`config.mk`:
```
export PLATFORM = asap7
export DESIGN_NAME = hazard_ctrl
export DESIGN_NICKNAME = d
export VERILOG_FILES = /design/src/rtl/hazard_ctrl.sv
export SDC_FILE = /design/constraint.sdc
export NUM_CORES = 1
export LEC_CHECK = 0
export BUFFER_PORTS_ARGS = -buffer_cell BUFx2_ASAP7_75t_R
export CAP_MARGIN = 40
export CORE_AREA = 1.5 1.5 14 14.2
export CORNER = BC
export CTS_CLUSTER_DIAMETER = 30
export DETAILED_ROUTE_END_ITERATION = 12
export DIE_AREA = 0 0 15.5 15.7
export GPL_TIMING_DRIVEN = 0
export HOLD_SLACK_MARGIN = 10.0
export SLEW_MARGIN = 20
export SYNTH_ARGS = -nofsm -noshare
export SYNTH_HDL_FRONTEND = slang
export SYNTH_SLANG_ARGS = --single-unit
```
`constraint.sdc`:
```
# times in ps, capacitances in fF
create_clock -name clk_i -period 270 [get_ports clk_i]
set_input_delay 54 -clock clk_i [delete_from_list [all_inputs] [get_ports clk_i]]
set_output_delay 54 -clock clk_i [all_outputs]
set_load 10 [all_outputs]
```
`src/rtl/hazard_ctrl.sv`:
```
// Hazard and stall controller: load-use bubbles, branch flushes and a pipeline-wide
// freeze while a data-memory access is outstanding. Also keeps saturating event counters.
module hazard_ctrl #(
    parameter int CNT_W   = 16,
    parameter int TIMEOUT = 255
) (
    input  logic             clk_i,
    input  logic             rst_i,
    input  logic             IDEX_MemRead_i,
    input  logic [4:0]       IDEX_RTaddr_i,
    input  logic [4:0]       IFID_RSaddr_i,
    input  logic [4:0]       IFID_RTaddr_i,
    input  logic             IFID_UsesRT_i,
    input  logic             Branch_i,
    input  logic             Dmem_req_i,
    input  logic             Dmem_ack_i,
    output logic             PCWrite_o,
    output logic             IFIDWrite_o,
    output logic             IFIDFlush_o,
    output logic             IDEXBubble_o,
    output logic             PipeEn_o,
    output logic             Timeout_o,
    output logic [CNT_W-1:0] StallCnt_o,
    output logic [CNT_W-1:0] FlushCnt_o
);

    localparam int WCNT_BITS = $clog2(TIMEOUT + 1);
    localparam int WCNT_W    = (WCNT_BITS > 8) ? WCNT_BITS : 8;
    localparam logic [WCNT_W-1:0] WCNT_MAX = WCNT_W'(TIMEOUT);

    typedef enum logic {
        RUN,
        MEMWAIT
    } state_t;

    state_t            state_reg;
    logic [WCNT_W-1:0] wcnt_reg;
    logic              timeout_reg;

    logic in_run;
    logic in_wait;
    logic freeze;
    logic lu;
    logic stall_evt;
    logic flush_evt;

    // Reset forces the RUN view so a mid-wait reset releases the freeze at once.
    assign in_run  = rst_i || (state_reg == RUN);
    assign in_wait = !in_run;

    assign freeze = (in_wait && !Dmem_ack_i) || (in_run && Dmem_req_i && !Dmem_ack_i);

    assign lu = IDEX_MemRead_i && (IDEX_RTaddr_i != 5'd0) &&
                ((IDEX_RTaddr_i == IFID_RSaddr_i) ||
                 (IFID_UsesRT_i && (IDEX_RTaddr_i == IFID_RTaddr_i)));

    assign stall_evt = !freeze && lu;
    assign flush_evt = !freeze && !lu && Branch_i;

    always_comb begin
        PipeEn_o     = 1'b1;
        PCWrite_o    = 1'b1;
        IFIDWrite_o  = 1'b1;
        IFIDFlush_o  = 1'b0;
        IDEXBubble_o = 1'b0;
        if (freeze) begin
            PipeEn_o    = 1'b0;
            PCWrite_o   = 1'b0;
            IFIDWrite_o = 1'b0;
        end else if (lu) begin
            PCWrite_o    = 1'b0;
            IFIDWrite_o  = 1'b0;
            IDEXBubble_o = 1'b1;
        end else if (Branch_i) begin
            IFIDFlush_o = 1'b1;
        end
    end

    always_ff @(posedge clk_i) begin
        if (rst_i) begin
            state_reg   <= RUN;
            wcnt_reg    <= '0;
            timeout_reg <= 1'b0;
        end else begin
            case (state_reg)
                RUN: begin
                    if (Dmem_req_i && !Dmem_ack_i) begin
                        state_reg <= MEMWAIT;
                        wcnt_reg  <= WCNT_W'(1);
                    end
                end
                MEMWAIT: begin
                    if (Dmem_ack_i) begin
                        state_reg <= RUN;
                        wcnt_reg  <= '0;
                    end else if (wcnt_reg == WCNT_MAX) begin
                        state_reg   <= RUN;
                        wcnt_reg    <= '0;
                        timeout_reg <= 1'b1;
                    end else begin
                        wcnt_reg <= wcnt_reg + WCNT_W'(1);
                    end
                end
                default: begin
                    state_reg <= RUN;
                    wcnt_reg  <= '0;
                end
            endcase
        end
    end

    assign Timeout_o = timeout_reg;

    // Index 0 counts load-use bubbles, index 1 counts branch flushes.
    logic [1:0]       cnt_evt;
    logic [CNT_W-1:0] cnt_reg [2];

    assign cnt_evt = {flush_evt, stall_evt};

    generate
        for (genvar gi = 0; gi < 2; gi++) begin : g_perf_cnt
            always_ff @(posedge clk_i) begin
                if (rst_i) begin
                    cnt_reg[gi] <= '0;
                end else if (cnt_evt[gi] && !(&cnt_reg[gi])) begin
                    cnt_reg[gi] <= cnt_reg[gi] + CNT_W'(1);
                end
            end
        end
    endgenerate

    assign StallCnt_o = cnt_reg[0];
    assign FlushCnt_o = cnt_reg[1];

endmodule

```
; ---- Word level (Yosys, flattened, before mapping)
; Memory sizes are Yosys's and may differ from the RTL's.
; Index checks and enable logic that the tools add are counted.
[op_classes]
n_mux = 26
eq_ne = 4
add_sub_neg = 3
bitwise_logic = 4
n_reduce_logical = 25
[op_table]
columns = cell, count
row1 = $add A16 B1 Y16 const B, 2
row2 = $mux W16, 2
row3 = $reduce_and A16 Y1, 2
row4 = $mux W8, 3
row5 = $mux W1, 19
row6 = $pmux W8 S2, 1
row7 = $logic_and A1 B1 Y1, 12
row8 = $eq A5 B5 Y1, 2
row9 = $add A8 B1 Y8 const B, 1
row10 = $eq A8 B8 Y1 const B, 1
row11 = $logic_not A1 Y1, 6
row12 = $reduce_bool A5 Y1, 1
row13 = $logic_or A1 B1 Y1, 3
row14 = $reduce_and A3 Y1, 1
row15 = $ne A2 B1 Y1 const B, 1
row16 = $not A1 Y1, 2
row17 = $or A1 B1 Y1, 2
row18 = $pmux W1 S2, 1
[totals]
memories = 1
ff_bits = 10
mem_bits_rw = 32
[memory_table]
columns = name, words, word_bits, rd, rd_clocked_by_memory_dff, write_ports, line
row1 = cnt_reg, 2, 16, 2, 0, 2, 116  ; logic [CNT_W-1:0] cnt_reg [2];

; ---- Longest topological paths before layout
; Gate-level depths: netlist of run 1.
[logic_depth]
word_depth = 13
ltp_mapped = 9
ltp_nobuf = 6

; ---- Least setup slack after synthesis of run 1
; Ideal clock, no wire load.
[synth_timing]
path_type = input to output
startpoint = in IFID_RSaddr_i[0]
endpoint = out PCWrite_o
slack_ps = 18.9
t_arrival_ps = 197.1
cell_stages = 6
required_ps = 216.0
path_cell_list = XNOR2x2 > AND5x1 > AO21x1 > NAND2x1 > AND2x2 > BUFx2
[synth_via]
elab_chain_len = 5
[synth_rtl]
columns = item, line
row1 = "start, declared", 11  ; input logic [4:0] IFID_RSaddr_i,
row2 = $eq A5 B5 Y1, 54  ; ((IDEX_RTaddr_i == IFID_RSaddr_i) ||
row3 = $logic_or A1 B1 Y1, 54
row4 = $logic_and A1 B1 Y1, 53  ; assign lu = IDEX_MemRead_i && (IDEX_RTaddr_i != 5'd0) &&
row5 = $mux W1 (2 in series), n/a
row6 = "end, declared", 17  ; output logic PCWrite_o,
; No other way between the ends.

; ---- Worst setup path in the final report of run 1
[layout_timing]
startpoint = in IDEX_RTaddr_i[0]
endpoint = out PCWrite_o
[layout_via]
elab_chain_len = 6
[layout_rtl]
columns = item, line
row1 = "start, declared", 10  ; input logic [4:0] IDEX_RTaddr_i,
row2 = $eq A5 B5 Y1, 55  ; (IFID_UsesRT_i && (IDEX_RTaddr_i == IFID_RTaddr_i)));
row3 = $logic_and A1 B1 Y1, 55
row4 = $logic_or A1 B1 Y1, 54
row5 = $logic_and A1 B1 Y1 (*), 53
row6 = $mux W1 (*), 70  ; end else if (lu) begin
row7 = $mux W1 (*), 66  ; if (freeze) begin
; Mark *: on every way between the ends. The rest lies on a longest branch, timed or not.

==> summary.md, run 1 <==
| Metric | Value |
|---|---|
| Outcome | completed |
| Multi-input gate area | roughly 21 um2 |
| PortBufs | 58 |
| CTS buffer count | 5 |
| Root Driver | BUFx4 |
| DP Wirelength | about 670 um |
| Largest register FFs | 32 |
| Clock Pin Slew Worst Setup and Hold Paths | 18 ps |
| Critical path's most frequent cell | BUFx2 |
| Slew Viols, Final | 0 |
| Synth Instances | 290 |
| Starting density of the core | a little under a quarter |
| CTS Hold Bufs | 0 |
| CORE AREA | 155 um2 |
| Path depth of the worst reg2reg path | 6 |
| Dpl ws | -13.5 ps |
| Number of standard cells in the final layout excluding fillers | roughly 450 |
| Top Layer Used | M5 |
| Avg Inst Size Synth | 0.126 um2 |
| Gr ovfl total | 0 |
| M3 routed WL | between 300 and 400 um |
| Worst endpoint data arrival time | between 200 and 250 ps |
| Die area | between 200 and 250 um2 |
| RSZ-0062 raised after global routing | no |
| Htree depth | 2 |
| Vias | approximately 2800 |
| Area grow syn2layout | 22.5% |
| Clock Tree Buf Depth | 2 |
| Pleak | between 20 and 30 nW |
| CP Buf/Inv Count | 3 |
| Syn nets | around 310 |
| WL per Instance | 1.87 um |
| TritonRoute pass-1 iters | 5 |
| Initial drt markers | 79 |
| Tmin final | 263 ps |
| CTS tree | done |
| Worst hold path type | input port to register |
| TritonCTS sink count | 42 |
| PnR worst setup slack | 7.02 ps |
| Crit path depth | 8 |
| Wl on M2 | about 360 um |
| Routed wl M4 | between 50 and 60 um |
| Rel. slew slack | approximately 85% |
| Family with the most delay on the worst path | simple AND/OR/NAND/NOR gates |
| First-pass GRT wire length | around 1.3 mm |
| Worst path required time | around 220 ps |
| Crit path max-delay cell type | AND5x1 |
| Pwr per Cell Area | ~10000 nW/um2 |
| Total Wirelength | roughly 850 um |
| Drt via density | around 6.2 |
| Register area | about 12 um2 |
| Antenna-violating nets left | 0 |
| CP Cell Sequence | BUFx2, XNOR2x2, AND5x1, AO21x1, NAND2x1, AND2x2, BUFx2, BUFx3 |
| Setup Crit Path Kind | input port to output pin |
| Ports | 60 |
| FP Rows | 46 |
| Largest net degree at the start of global routing | 13 |
| Fill count | 731 |
| Synth cell types | 38 |
| Fmax | 3.80 GHz |
| Remaining DRCs | 0 |
| Die height | between 15 and 20 um |
| Hold Fails Final Rpt | 0 |
| Vias in the first global route | roughly 2600 |
| Share of layout cells above drive strength 1 | between 40% and 50% |
| RD Place Congestion | about 0.53 |
| Antenna diode count | 0 |
| Layout Skew | 2.54 ps |
| Overall Global Routing Usage | between 4 and 5% |
| Placed Cells | between 400 and 500 |
| Sequential fraction of the synthesis area | about 34% |
| Max VDD drop | 2520 uV |
| Worst skew pair latency | about 43 ps |
| Critical Path Max Stage Delay | roughly 33 ps |
| CP endpoint kind | output pin |
| Worst setup SP type | input port |
| Max Cap Viol | 0 |
| Worst-Margin Slew | around 46 ps |
| Cell depth of the worst hold path | 3 |
| Die width | roughly 16 um |
| Cell Area, Synth | around 36 um2 |
| Period utilization | 97.4% |
| Synth Register Bits | 42 |
| Setup Viol. Count Final | 0 |
| # nets final | approximately 380 |
| Crit-path max FO | 4 |
| Synth warn | 1 |
[cell type report]
cell class / count / share of cell area, %
Buffer: 9 / 2.02
Tap cell: 92 / 6.01
Timing Repair Buffer: 64 / 10.8
Sequential cell: 42 / 27.5
Inverter: 43 / 4.21
Clock inverter: 1 / 0.163
Multi-Input combinational cell: 195 / 48.0
Clock buffer: 6 / 1.40
[report_power, final]
group | switching (mW) | internal, mW
clock network | 0.0790 | 0.0555
logic | 0.0442 | 0.0361
registers | 0.00371 | 0.237
[worst register-to-register path, stage delays in order, from the launching register on]
cell	delay, ps
DFFHQNx1	52
OR4x1	45
OR3x1	30
OR5x1	46
BUFx3	29
NAND2x1	23
OA21x2	21
[repair_timing]
action	4_1_cts	5_1_grt
setup endpoints to repair	2	3
setup buffers	2	4
gates cloned	0	0
resized for setup	3	2
[logic make-up after synthesis]
group / share of synthesized area (%)
AOI/OAI and AO/OA: 20.5
xor gates and xnor gates: 6.68
buffers and inverters: 7.84
DFF: 33.6
and+or+nand+nor: 31.4
[Yosys cell counts]
cell type / count / share of area (%)
AO31x2: 6 / 3.8
AND4x1: 4 / 1.1
NOR3x2: 1 / 0.80
OR4x1: 14 / 3.9
AOI211x1: 2 / 0.96
OR5x1: 2 / 0.64
OR2x2: 6 / 1.4
AO32x1: 2 / 0.64
OAI21x1: 9 / 2.9
OR5x2: 2 / 0.72
AND4x2: 1 / 0.32
BUFx3: 4 / 0.96
DFFHQNx1: 42 / 34
NOR2x2: 1 / 0.40
AND2x2: 12 / 2.9
XNOR2x1: 2 / 0.96
AOI21x1: 4 / 1.3
NOR2x1: 15 / 3.6
AND5x1: 2 / 0.64
OR4x2: 2 / 0.64
NAND2x2: 1 / 0.40
NAND2x1: 17 / 4.1
BUFx12f: 1 / 0.72
OR3x1: 16 / 3.8
AND3x1: 13 / 3.1
OA211x2: 7 / 2.2
OA21x2: 11 / 3.1
XNOR2x2: 12 / 5.3
NOR3x1: 1 / 0.44
AND3x2: 5 / 1.4
OR3x4: 2 / 0.72
BUFx2: 5 / 1.0
AO211x2: 1 / 0.64
OAI22x1: 1 / 0.40
INVx1: 43 / 5.2
XOR2x2: 1 / 0.44
OR3x2: 1 / 0.28
AO21x1: 19 / 4.6
[worst paths after layout]
kind,to,slack (ps),start
max,PCWrite_o,7,IDEX_RTaddr_i[0]
min,state_reg,33,Dmem_ack_i
max reg2reg,cnt_reg[1][3],20,cnt_reg[1][0]
min reg2reg,Timeout_o,37,Timeout_o
[through the flow]
step	setup TNS [ps]	hold slack, ps	power, mW	area [um2]	util [%]
after floorplan	0	35.4	0.308	36.5	-
after global placement	-13.2	36.4	0.326	43.4	28.0
after detailed placement	-13.5	36.4	0.327	43.4	28.0
after CTS	0	32.2	0.457	44.2	28.6
after global routing	0	30.7	0.469	44.7	28.8
final	0	32.8	0.456	44.7	28.8
[cells in the final DEF (no fill, tap or decap), drive strengths merged]
master  netlist  layout
AND2         12      12
AND3         18      18
AND4          5       5
AND5          2       2
AO21         19      19
AO211         1       1
AO31          6       6
AO32          2       2
AOI21         4       4
AOI211        2       2
BUF          10      79
DFFHQN       42      42
INV          43      44
NAND2        18      18
NOR2         16      16
NOR3          2       2
OA21         11      11
OA211         7       7
OAI21         9       9
OAI22         1       1
OR2           6       6
OR3          19      19
OR4          16      16
OR5           4       4
XNOR2        14      14
XOR2          1       1
[per-layer routing]
metal / vias up / track usage (%)
M1: 1132 / -
M2: 1475 / 9.55
M3: 147 / 7.69
M4: 43 / 1.41
M5: 0 / 1.69
M6: 0 / 0
M7: - / 0
Note: power is estimated with default switching activity, not from simulation.
==> inputs of run 2 (changes only) <==
--- a/config.mk
+++ b/config.mk
@@ -7,6 +7,8 @@
 export LEC_CHECK = 0
 export BUFFER_PORTS_ARGS = -buffer_cell BUFx2_ASAP7_75t_R
 export CAP_MARGIN = 40
+export CELL_PAD_IN_SITES_DETAIL_PLACEMENT = 1
+export CELL_PAD_IN_SITES_GLOBAL_PLACEMENT = 1
 export CORE_AREA = 1.5 1.5 14 14.2
 export CORNER = BC
 export CTS_CLUSTER_DIAMETER = 30
@@ -14,6 +16,7 @@
 export DIE_AREA = 0 0 15.5 15.7
 export GPL_TIMING_DRIVEN = 0
 export HOLD_SLACK_MARGIN = 10.0
+export PLACE_DENSITY_LB_ADDON = 0.1
 export SLEW_MARGIN = 20
 export SYNTH_ARGS = -nofsm -noshare
 export SYNTH_HDL_FRONTEND = slang
==> run 2 against run 1 <==
Compared with the run above:
- critical endpoint unchanged
- routed wire length grew 9.7%
- final area is essentially flat
- worst setup slack is essentially flat
- flip-flop and latch count is the same
- sequential share of layout area is essentially flat
- first-iteration DRC count shrank 28%
- clock-buffer cell count grew 1
- total power grew 11%
- utilization is essentially flat
- critical path depth is the same
- non-clock buffer count shrank 4
==> summary.md, run 2 (synthesis results as in run 1) <==
| Metric | Value |
|---|---|
| Die height | 15.7 um (unchanged) |
| Layout Skew | 2.49 ps (was 2.54 ps) |
| Worst-Margin Slew | 47.2 ps (was 46.5 ps) |
| Setup Viol. Count Final | 0 (unchanged) |
| Clock Tree Buf Depth | 2 (unchanged) |
| Placed Cells | 440 (unchanged) |
| Pleak | 28.1 nW (was 28.0 nW) |
| Htree depth | 2 (unchanged) |
| Root Driver | BUFx4 (unchanged) |
| Hold Fails Final Rpt | 0 (unchanged) |
| CTS Hold Bufs | 0 (unchanged) |
| Slew Viols, Final | 0 (unchanged) |
| First-pass GRT wire length | 1.44 mm (was 1.31 mm) |
| Drt via density | 6.09 (was 6.19) |
| Clock Pin Slew Worst Setup and Hold Paths | 20 ps (was 18 ps) |
| Gr ovfl total | 0 (unchanged) |
| GR Util M3 | 8.81% (was 7.69%) |
| CORE AREA | 155 um2 (unchanged) |
| Worst path required time | 216 ps (about the same) |
| PnR worst setup slack | 7.05 ps (was 7.02 ps) |
| Largest net degree at the start of global routing | 14 (was 13) |
| Tmin final | 263 ps (about the same) |
| Overall Global Routing Usage | 4.63% (was 4.17%) |
| Total power | 506 uW (was 456 uW) |
| TritonRoute pass-1 iters | 3 (was 5) |
| Total Wirelength | 928 um (was 846 um) |
| Area grow syn2layout | 22.4% (was 22.5%) |
| Share of layout cells above drive strength 1 | 42.0% (was 42.8%) |
| CP endpoint kind | output pin (unchanged) |
| Design area | 44.6 um2 (was 44.7 um2) |
| Flop-to-flop setup slack | 16 ps (was 20 ps) |
| Routing usage on M4 | 1.90% (was 1.41%) |
| PortBufs | 58 (unchanged) |
| Die width | 15.5 um (unchanged) |
| Crit-path max FO | 4 (unchanged) |
| GR peak layer | M2 (unchanged) |
| CTS tree | done (unchanged) |
| Die area | 243 um2 (unchanged) |
| Antenna-violating nets left | 0 (unchanged) |
| Period utilization | 97.4% (about the same) |
| RSZ-0062 raised after global routing | no (unchanged) |
| CTS buffer count | 5 (unchanged) |
| DP Area | 43.4 um2 (unchanged) |
| Antenna diode count | 0 (unchanged) |
| RD Place Congestion | 0.500 (was 0.532) |
| Max VDD drop | 3110 uV (was 2520 uV) |
| Worst hold path type | input port to register (unchanged) |
| Leading cell types in the layout, fill and taps excluded | 61 x BUFx2, 43 x INVx1, 41 x DFFHQNx1 (was 60 x BUFx2, 43 x INVx1, 41 x DFFHQNx1) |
| Initial drt markers | 57 (was 79) |
| Worst skew pair latency | 44 ps (was 43 ps) |
| # nets final | 378 (was 382) |
| DP Wirelength | 724 um (was 668 um) |
| Number of standard cells in the final layout excluding fillers | 449 (was 452) |
| Dpl ws | -11.9 ps (was -13.5 ps) |
| Fmax | 3.80 GHz (about the same) |
| Worst setup SP type | input port (unchanged) |
| Ports | 60 (unchanged) |
| TritonCTS sink count | 42 (unchanged) |
| Setup Crit Path Kind | input port to output pin (unchanged) |
| Pwr per Cell Area | 11300 nW/um2 (was 10200 nW/um2) |
| Remaining DRCs | 0 (unchanged) |
| Rel. slew slack | 85.3% (was 85.5%) |
| Largest register FFs | 32 (unchanged) |
| M2 Usage GRT | 9.96% (was 9.55%) |
| Most common cell after layout, fill and taps aside | BUFx2 (unchanged) |
| Vias in the first global route | 2780 (was 2625) |
| Outcome | completed (unchanged) |
| Max Cap Viol | 0 (unchanged) |
| Vias | 2735 (was 2797) |
| WL per Instance | 2.07 um (was 1.87 um) |
| FP Rows | 46 (unchanged) |
| Starting density of the core | 23.5% (unchanged) |
| Worst endpoint data arrival time | 209 ps (about the same) |
==> run 2: metal layers <==
layer / vias up / routed length [um]
M1: 1125 / -
M2: 1477 / 399
M3: 92 / 425
M4: 41 / 52
M5: 0 / 50
M6: 0 / 0
M7: - / 0
==> run 2: final timing paths <==
check                   start            end  cells after the start
max          IDEX_RTaddr_i[0]      PCWrite_o                      8
min                     rst_i  cnt_reg[0][9]                      3
max reg2reg     cnt_reg[1][0]  cnt_reg[1][3]                      6
min reg2reg         Timeout_o      Timeout_o                      1
==> run 2: cell type report <==
type,instances,area [um2]
Tap cell,92,2.68
Multi-Input combinational cell,195,21.4
Inverter,43,1.88
Buffer,9,0.904
Clock buffer,7,1.02
Timing Repair Buffer,60,4.46
Sequential cell,42,12.3
Clock inverter,1,0.0729
Fill cell,866,110
==> run 2: power by group <==
| group | switching (mW) | internal (mW) | leakage (nW) |
|---|---|---|---|
| Combinational | 0.0436 | 0.0340 | 20.2 |
| Clock | 0.0873 | 0.100 | 0.930 |
| Sequential | 0.00373 | 0.237 | 6.96 |
| Total | 0.135 | 0.371 | 28.1 |
==> run 2: per-stage QoR <==
| stage | hold slack [ps] | setup TNS [ps] | utilization [%] |
|---|---|---|---|
| 2_1_floorplan | 35.4 | 0 | - |
| 3_3_place_gp | 37.7 | -12.1 | 28.0 |
| 3_5_place_dp | 36.5 | -11.9 | 28.0 |
| 4_1_cts | 32.0 | 0 | 28.8 |
| 5_1_grt | 32.7 | 0 | 28.8 |
| 6_report | 32.8 | 0 | 28.8 |
==> run 2: critical path, cell delays in order <==
cell and delay [ps]:
BUFx2 14, XNOR2x2 21, AND5x1 34, AO21x1 17
NAND2x1 14, AND2x2 19, BUFx2 13, BUFx3 20
==> run 2: repair_timing <==
action / 4_1_cts / 5_1_grt
resized for setup: 3 / 1
pin swaps: 0 / 1
setup buffers: 2 / 0
hold endpoints to repair: 0 / 0
cloned: 0 / 0
endpoints found under the setup margin: 2 / 1
==> inputs of run 3 (changes only) <==
--- a/config.mk
+++ b/config.mk
@@ -5,15 +5,16 @@
 export SDC_FILE = /design/constraint.sdc
 export NUM_CORES = 1
 export LEC_CHECK = 0
+export ABC_AREA = 1
 export BUFFER_PORTS_ARGS = -buffer_cell BUFx2_ASAP7_75t_R
 export CAP_MARGIN = 40
 export CELL_PAD_IN_SITES_DETAIL_PLACEMENT = 1
 export CELL_PAD_IN_SITES_GLOBAL_PLACEMENT = 1
-export CORE_AREA = 1.5 1.5 14 14.2
+export CORE_AREA = 1.5 1.5 14.6 14.8
 export CORNER = BC
 export CTS_CLUSTER_DIAMETER = 30
 export DETAILED_ROUTE_END_ITERATION = 12
-export DIE_AREA = 0 0 15.5 15.7
+export DIE_AREA = 0 0 16.1 16.3
 export GPL_TIMING_DRIVEN = 0
 export HOLD_SLACK_MARGIN = 10.0
 export PLACE_DENSITY_LB_ADDON = 0.1
==> run 3 against run 2 <==
Compared with the run above:
- largest power group unchanged
- clock-buffer cell count is 1 lower
- worst hold slack improved by 2.1 ps
- total power is 1.1% lower
- highest routed layer unchanged
- combinational power up 37%
- sequential power increased by 3%
- maximum frequency is 2.5% higher
==> summary.md, run 3 <==
| Metric | Value |
|---|---|
| Rel. slew slack | 84.3% (was 85.3%) |
| Cell Area, Synth | 40.1 um2 (was 36.5 um2) |
| DP Wirelength | 686 um (was 724 um) |
| Async set-reset flop share out of synthesis | 0% (unchanged) |
| Tmin final | 256 ps (was 263 ps) |
| Crit path from | state_reg (was IDEX_RTaddr_i[0]) |
| Synth cell types | 29 (was 38) |
| Vias in the first global route | 2734 (was 2780) |
| Sw power | 160 uW (was 135 uW) |
| Max VDD drop | 2620 uV (was 3110 uV) |
| Most common cell after layout, fill and taps aside | BUFx2 (unchanged) |
| Die height | 16.3 um (was 15.7 um) |
| FP Rows | 48 (was 46) |
| Period utilization | 95.0% (was 97.4%) |
| Util after Layout | 28.6% (was 28.8%) |
| Switching Share | 32.0% (was 26.6%) |
| Worst hold path type | register to register (was input port to register) |
| Outcome | completed (unchanged) |
| CTS tree | done (unchanged) |
| FF-to-FF End | cnt_reg[1][10] (was cnt_reg[1][3]) |
| DP Area | 47.2 um2 (was 43.4 um2) |
| RSZ-0062 raised after global routing | no (unchanged) |
| Hold Fails Final Rpt | 0 (unchanged) |
| M2 Usage GRT | 8.85% (was 9.96%) |
| Share of power burned in registers | 49.8% (was 47.6%) |
| Worst skew pair latency | 44 ps (about the same) |
| M3 routed WL | 374 um (was 425 um) |
| Reg-to-reg startpoint | cnt_reg[1][1] (was cnt_reg[1][0]) |
| Slew Viols, Final | 0 (unchanged) |
| Pwr per Cell Area | 10300 nW/um2 (was 11300 nW/um2) |
| Path depth of the worst reg2reg path | 9 (was 6) |
| Setup TNS | 0 ps (unchanged) |
| Wl on M2 | 372 um (was 399 um) |
| Antenna diode count | 0 (unchanged) |
| Setup Crit Path Kind | register to output pin (was input port to output pin) |
| Total Wirelength | 845 um (was 928 um) |
| Critical Path Max Stage Delay | 45 ps (was 34 ps) |
| Share of layout cells above drive strength 1 | 34.4% (was 42.0%) |
| Comb pwr share | 21.3% (was 15.3%) |
| CTS buffer count | 5 (unchanged) |
| Top cells by count, synth | 58 x INVx1, 46 x NOR2x1, 42 x DFFHQNx1 (was 43 x INVx1, 42 x DFFHQNx1, 19 x AO21x1) |
| Avg Inst Size Synth | 0.122 um2 (was 0.126 um2) |
| Htree depth | 2 (unchanged) |
| Crit-path max FO | 4 (unchanged) |
| CP endpoint kind | output pin (unchanged) |
| Max Cap Viol | 0 (unchanged) |
| Clock Pin Slew Worst Setup and Hold Paths | 20 ps (about the same) |
| Gr ovfl total | 0 (unchanged) |
| Crit path max-delay cell type | DFFHQNx1 (was AND5x1) |
| Remaining DRCs | 0 (unchanged) |
| WL per Instance | 1.70 um (was 2.07 um) |
| Largest net degree at the start of global routing | 14 (unchanged) |
| Total power | 500 uW (was 506 uW) |
| Synth Instances | 329 (was 290) |
| Antenna-violating nets left | 0 (unchanged) |
| Flop-to-flop setup slack | 18 ps (was 16 ps) |
| PortBufs | 59 (was 58) |
| Placed Cells | 484 (was 440) |
| TritonRoute pass-1 iters | 2 (was 3) |
| Sequential fraction of the synthesis area | 30.6% (was 33.6%) |
| RD Place Congestion | 0.516 (was 0.500) |
| Largest register FFs | 32 (unchanged) |
| Syn nets | 351 (was 312) |
| Design area | 48.5 um2 (was 44.6 um2) |
| CP Cell Sequence | NOR2x1, AND2x2, AO21x2, NOR2x1, BUFx2 (was BUFx2, XNOR2x2, AND5x1, AO21x1, NAND2x1, AND2x2, BUFx2, BUFx3) |
| CTS Hold Bufs | 0 (unchanged) |
| TritonCTS sink count | 42 (unchanged) |
| Synth area leaders | DFFHQNx1 31%, NOR2x1 10%, OAI21x1 9.3% (was DFFHQNx1 34%, XNOR2x2 5.3%, INVx1 5.2%) |
| Most common flop cell mapped by yosys | DFFHQNx1 (unchanged) |
| Internal power | 340 uW (was 371 uW) |
| Area grow syn2layout | 21.1% (was 22.4%) |
| Overall Global Routing Usage | 4.11% (was 4.63%) |
| CORE AREA | 169 um2 (was 155 um2) |
| First-pass GRT wire length | 1.37 mm (was 1.44 mm) |
| Die width | 16.1 um (was 15.5 um) |
| Initial drt markers | 13 (was 57) |
| Worst-Margin Slew | 50.4 ps (was 47.2 ps) |
| Clk pwr share | 28.9% (was 37.1%) |
| Routing usage on M4 | 2.38% (was 1.90%) |
| Die area | 262 um2 (was 243 um2) |
| Number of standard cells in the final layout excluding fillers | 497 (was 449) |
| Fill count | 983 (was 866) |
| Pleak | 30.0 nW (was 28.1 nW) |
| Vias | 2617 (was 2735) |
| Leading cell types in the layout, fill and taps excluded | 63 x BUFx2, 58 x INVx1, 45 x NOR2x1 (was 61 x BUFx2, 43 x INVx1, 41 x DFFHQNx1) |
| Starting density of the core | 23.6% (was 23.5%) |
| Count leader, synth | INVx1 (unchanged) |
| Yosys top cell area share | 30.6% (was 33.6%) |
| Root Driver | BUFx4 (unchanged) |
| Ports | 60 (unchanged) |
| Fmax | 3.90 GHz (was 3.80 GHz) |
| Clock Tree Buf Depth | 2 (unchanged) |
| GR Util M3 | 7.54% (was 8.81%) |
| Drt via density | 5.27 (was 6.09) |
| Worst endpoint data arrival time | 202 ps (was 209 ps) |
| Worst path required time | 216 ps (about the same) |
| Synth warn | 1 (unchanged) |
| Routed wl M4 | 70 um (was 52 um) |
| Setup crit end | IDEXBubble_o (was PCWrite_o) |
| GR peak layer | M2 (unchanged) |
| Layout Skew | 3.01 ps (was 2.49 ps) |
| Critical path's most frequent cell | NOR2x1 (was BUFx2) |
| # nets final | 422 (was 378) |
| Setup Viol. Count Final | 0 (unchanged) |
| Yosys top cell by area | DFFHQNx1 (unchanged) |
| Synth Register Bits | 42 (unchanged) |
| Worst setup SP type | register (was input port) |
run 3: cell types whose count changed after synthesis, moves of 6 or more:
cell,delta
XOR2x2,+20
OA211x2,-6
OAI21x1,+23
NAND3x1,+9
AO31x2,-6
OR3x1,-16
AOI21x1,+10
OR4x1,-13
NAND2x1,+21
NOR2x1,+31
XNOR2x2,-10
INVx1,+15
AO21x1,-12
run 3: layout make-up:
cell class / count / area [um2] / area share, %
multi-input combinational: 217 / 24.3 / 50.2
sequential: 42 / 12.2 / 25.2
timing repair buffer: 64 / 4.81 / 9.92
tap: 96 / 2.80 / 5.77
inverter: 62 / 2.78 / 5.74
buffer: 8 / 0.744 / 1.53
clock buffer: 6 / 0.627 / 1.29
clock inverter: 2 / 0.146 / 0.301
run 3: critical path, delay by kind of cell (launching register included):
family	cells	cell delay, ps
compound gates	1	26
flops	1	45
buf+inv	1	30
simple gates	3	55
run 3: repair_timing:
| action | in CTS | in global routing |
|---|---|---|
| resized for setup | 2 | 1 |
| cloned | 0 | 0 |
| pin swaps | 0 | 2 |
| setup endpoints to repair | 1 | 10 |
| setup buffers | 0 | 5 |
run 3: cell families (layout without fill, tap and decap cells):
group,count (synthesis),count (layout),synth area share (%)
compound gates,65,65,18.3
simple gates,129,129,33.1
buf+inv,70,142,8.81
flops,42,42,30.6
xor+xnor,23,23,9.21
run 3: how the worst min path moves through the flow:
stage,startpoint,endpoint,depth (start not counted),slack (ps)
finish,cnt_reg[1][7],cnt_reg[1][7],1,35
global route,rst_i,cnt_reg[1][15],4,37
CTS,cnt_reg[1][7],cnt_reg[1][7],1,36
detailed placement,cnt_reg[1][7],cnt_reg[1][7],1,35
global placement,cnt_reg[1][7],cnt_reg[1][7],1,35
floorplan,cnt_reg[1][14],cnt_reg[1][14],1,34
run 3: per-layer routing:
layer	up-vias	part of all wire [%]
M2	1358	44
M4	28	8.3
M6	0	0
M7	-	0
M3	76	44
M5	0	3.2
M1	1155	-
run 3: power by group through the flow:
stage / clock, mW / sequential (mW) / combinational (mW)
2_1_floorplan: 0 / 0.258 / 0.0832
3_3_place_gp: 0 / 0.259 / 0.106
3_5_place_dp: 0 / 0.259 / 0.106
4_1_cts: 0.151 / 0.249 / 0.107
5_1_grt: 0.156 / 0.249 / 0.112
6_report: 0.145 / 0.249 / 0.106
run 3: through the flow:
| step | worst slack (ps) | hold slack [ps] |
|---|---|---|
| after floorplan | 8.05 | 34.1 |
| after global placement | -8.29 | 34.7 |
| after detailed placement | -7.98 | 35.1 |
| after CTS | 3.40 | 35.5 |
| after global routing | 0.778 | 37.0 |
| final | 13.5 | 35.0 |
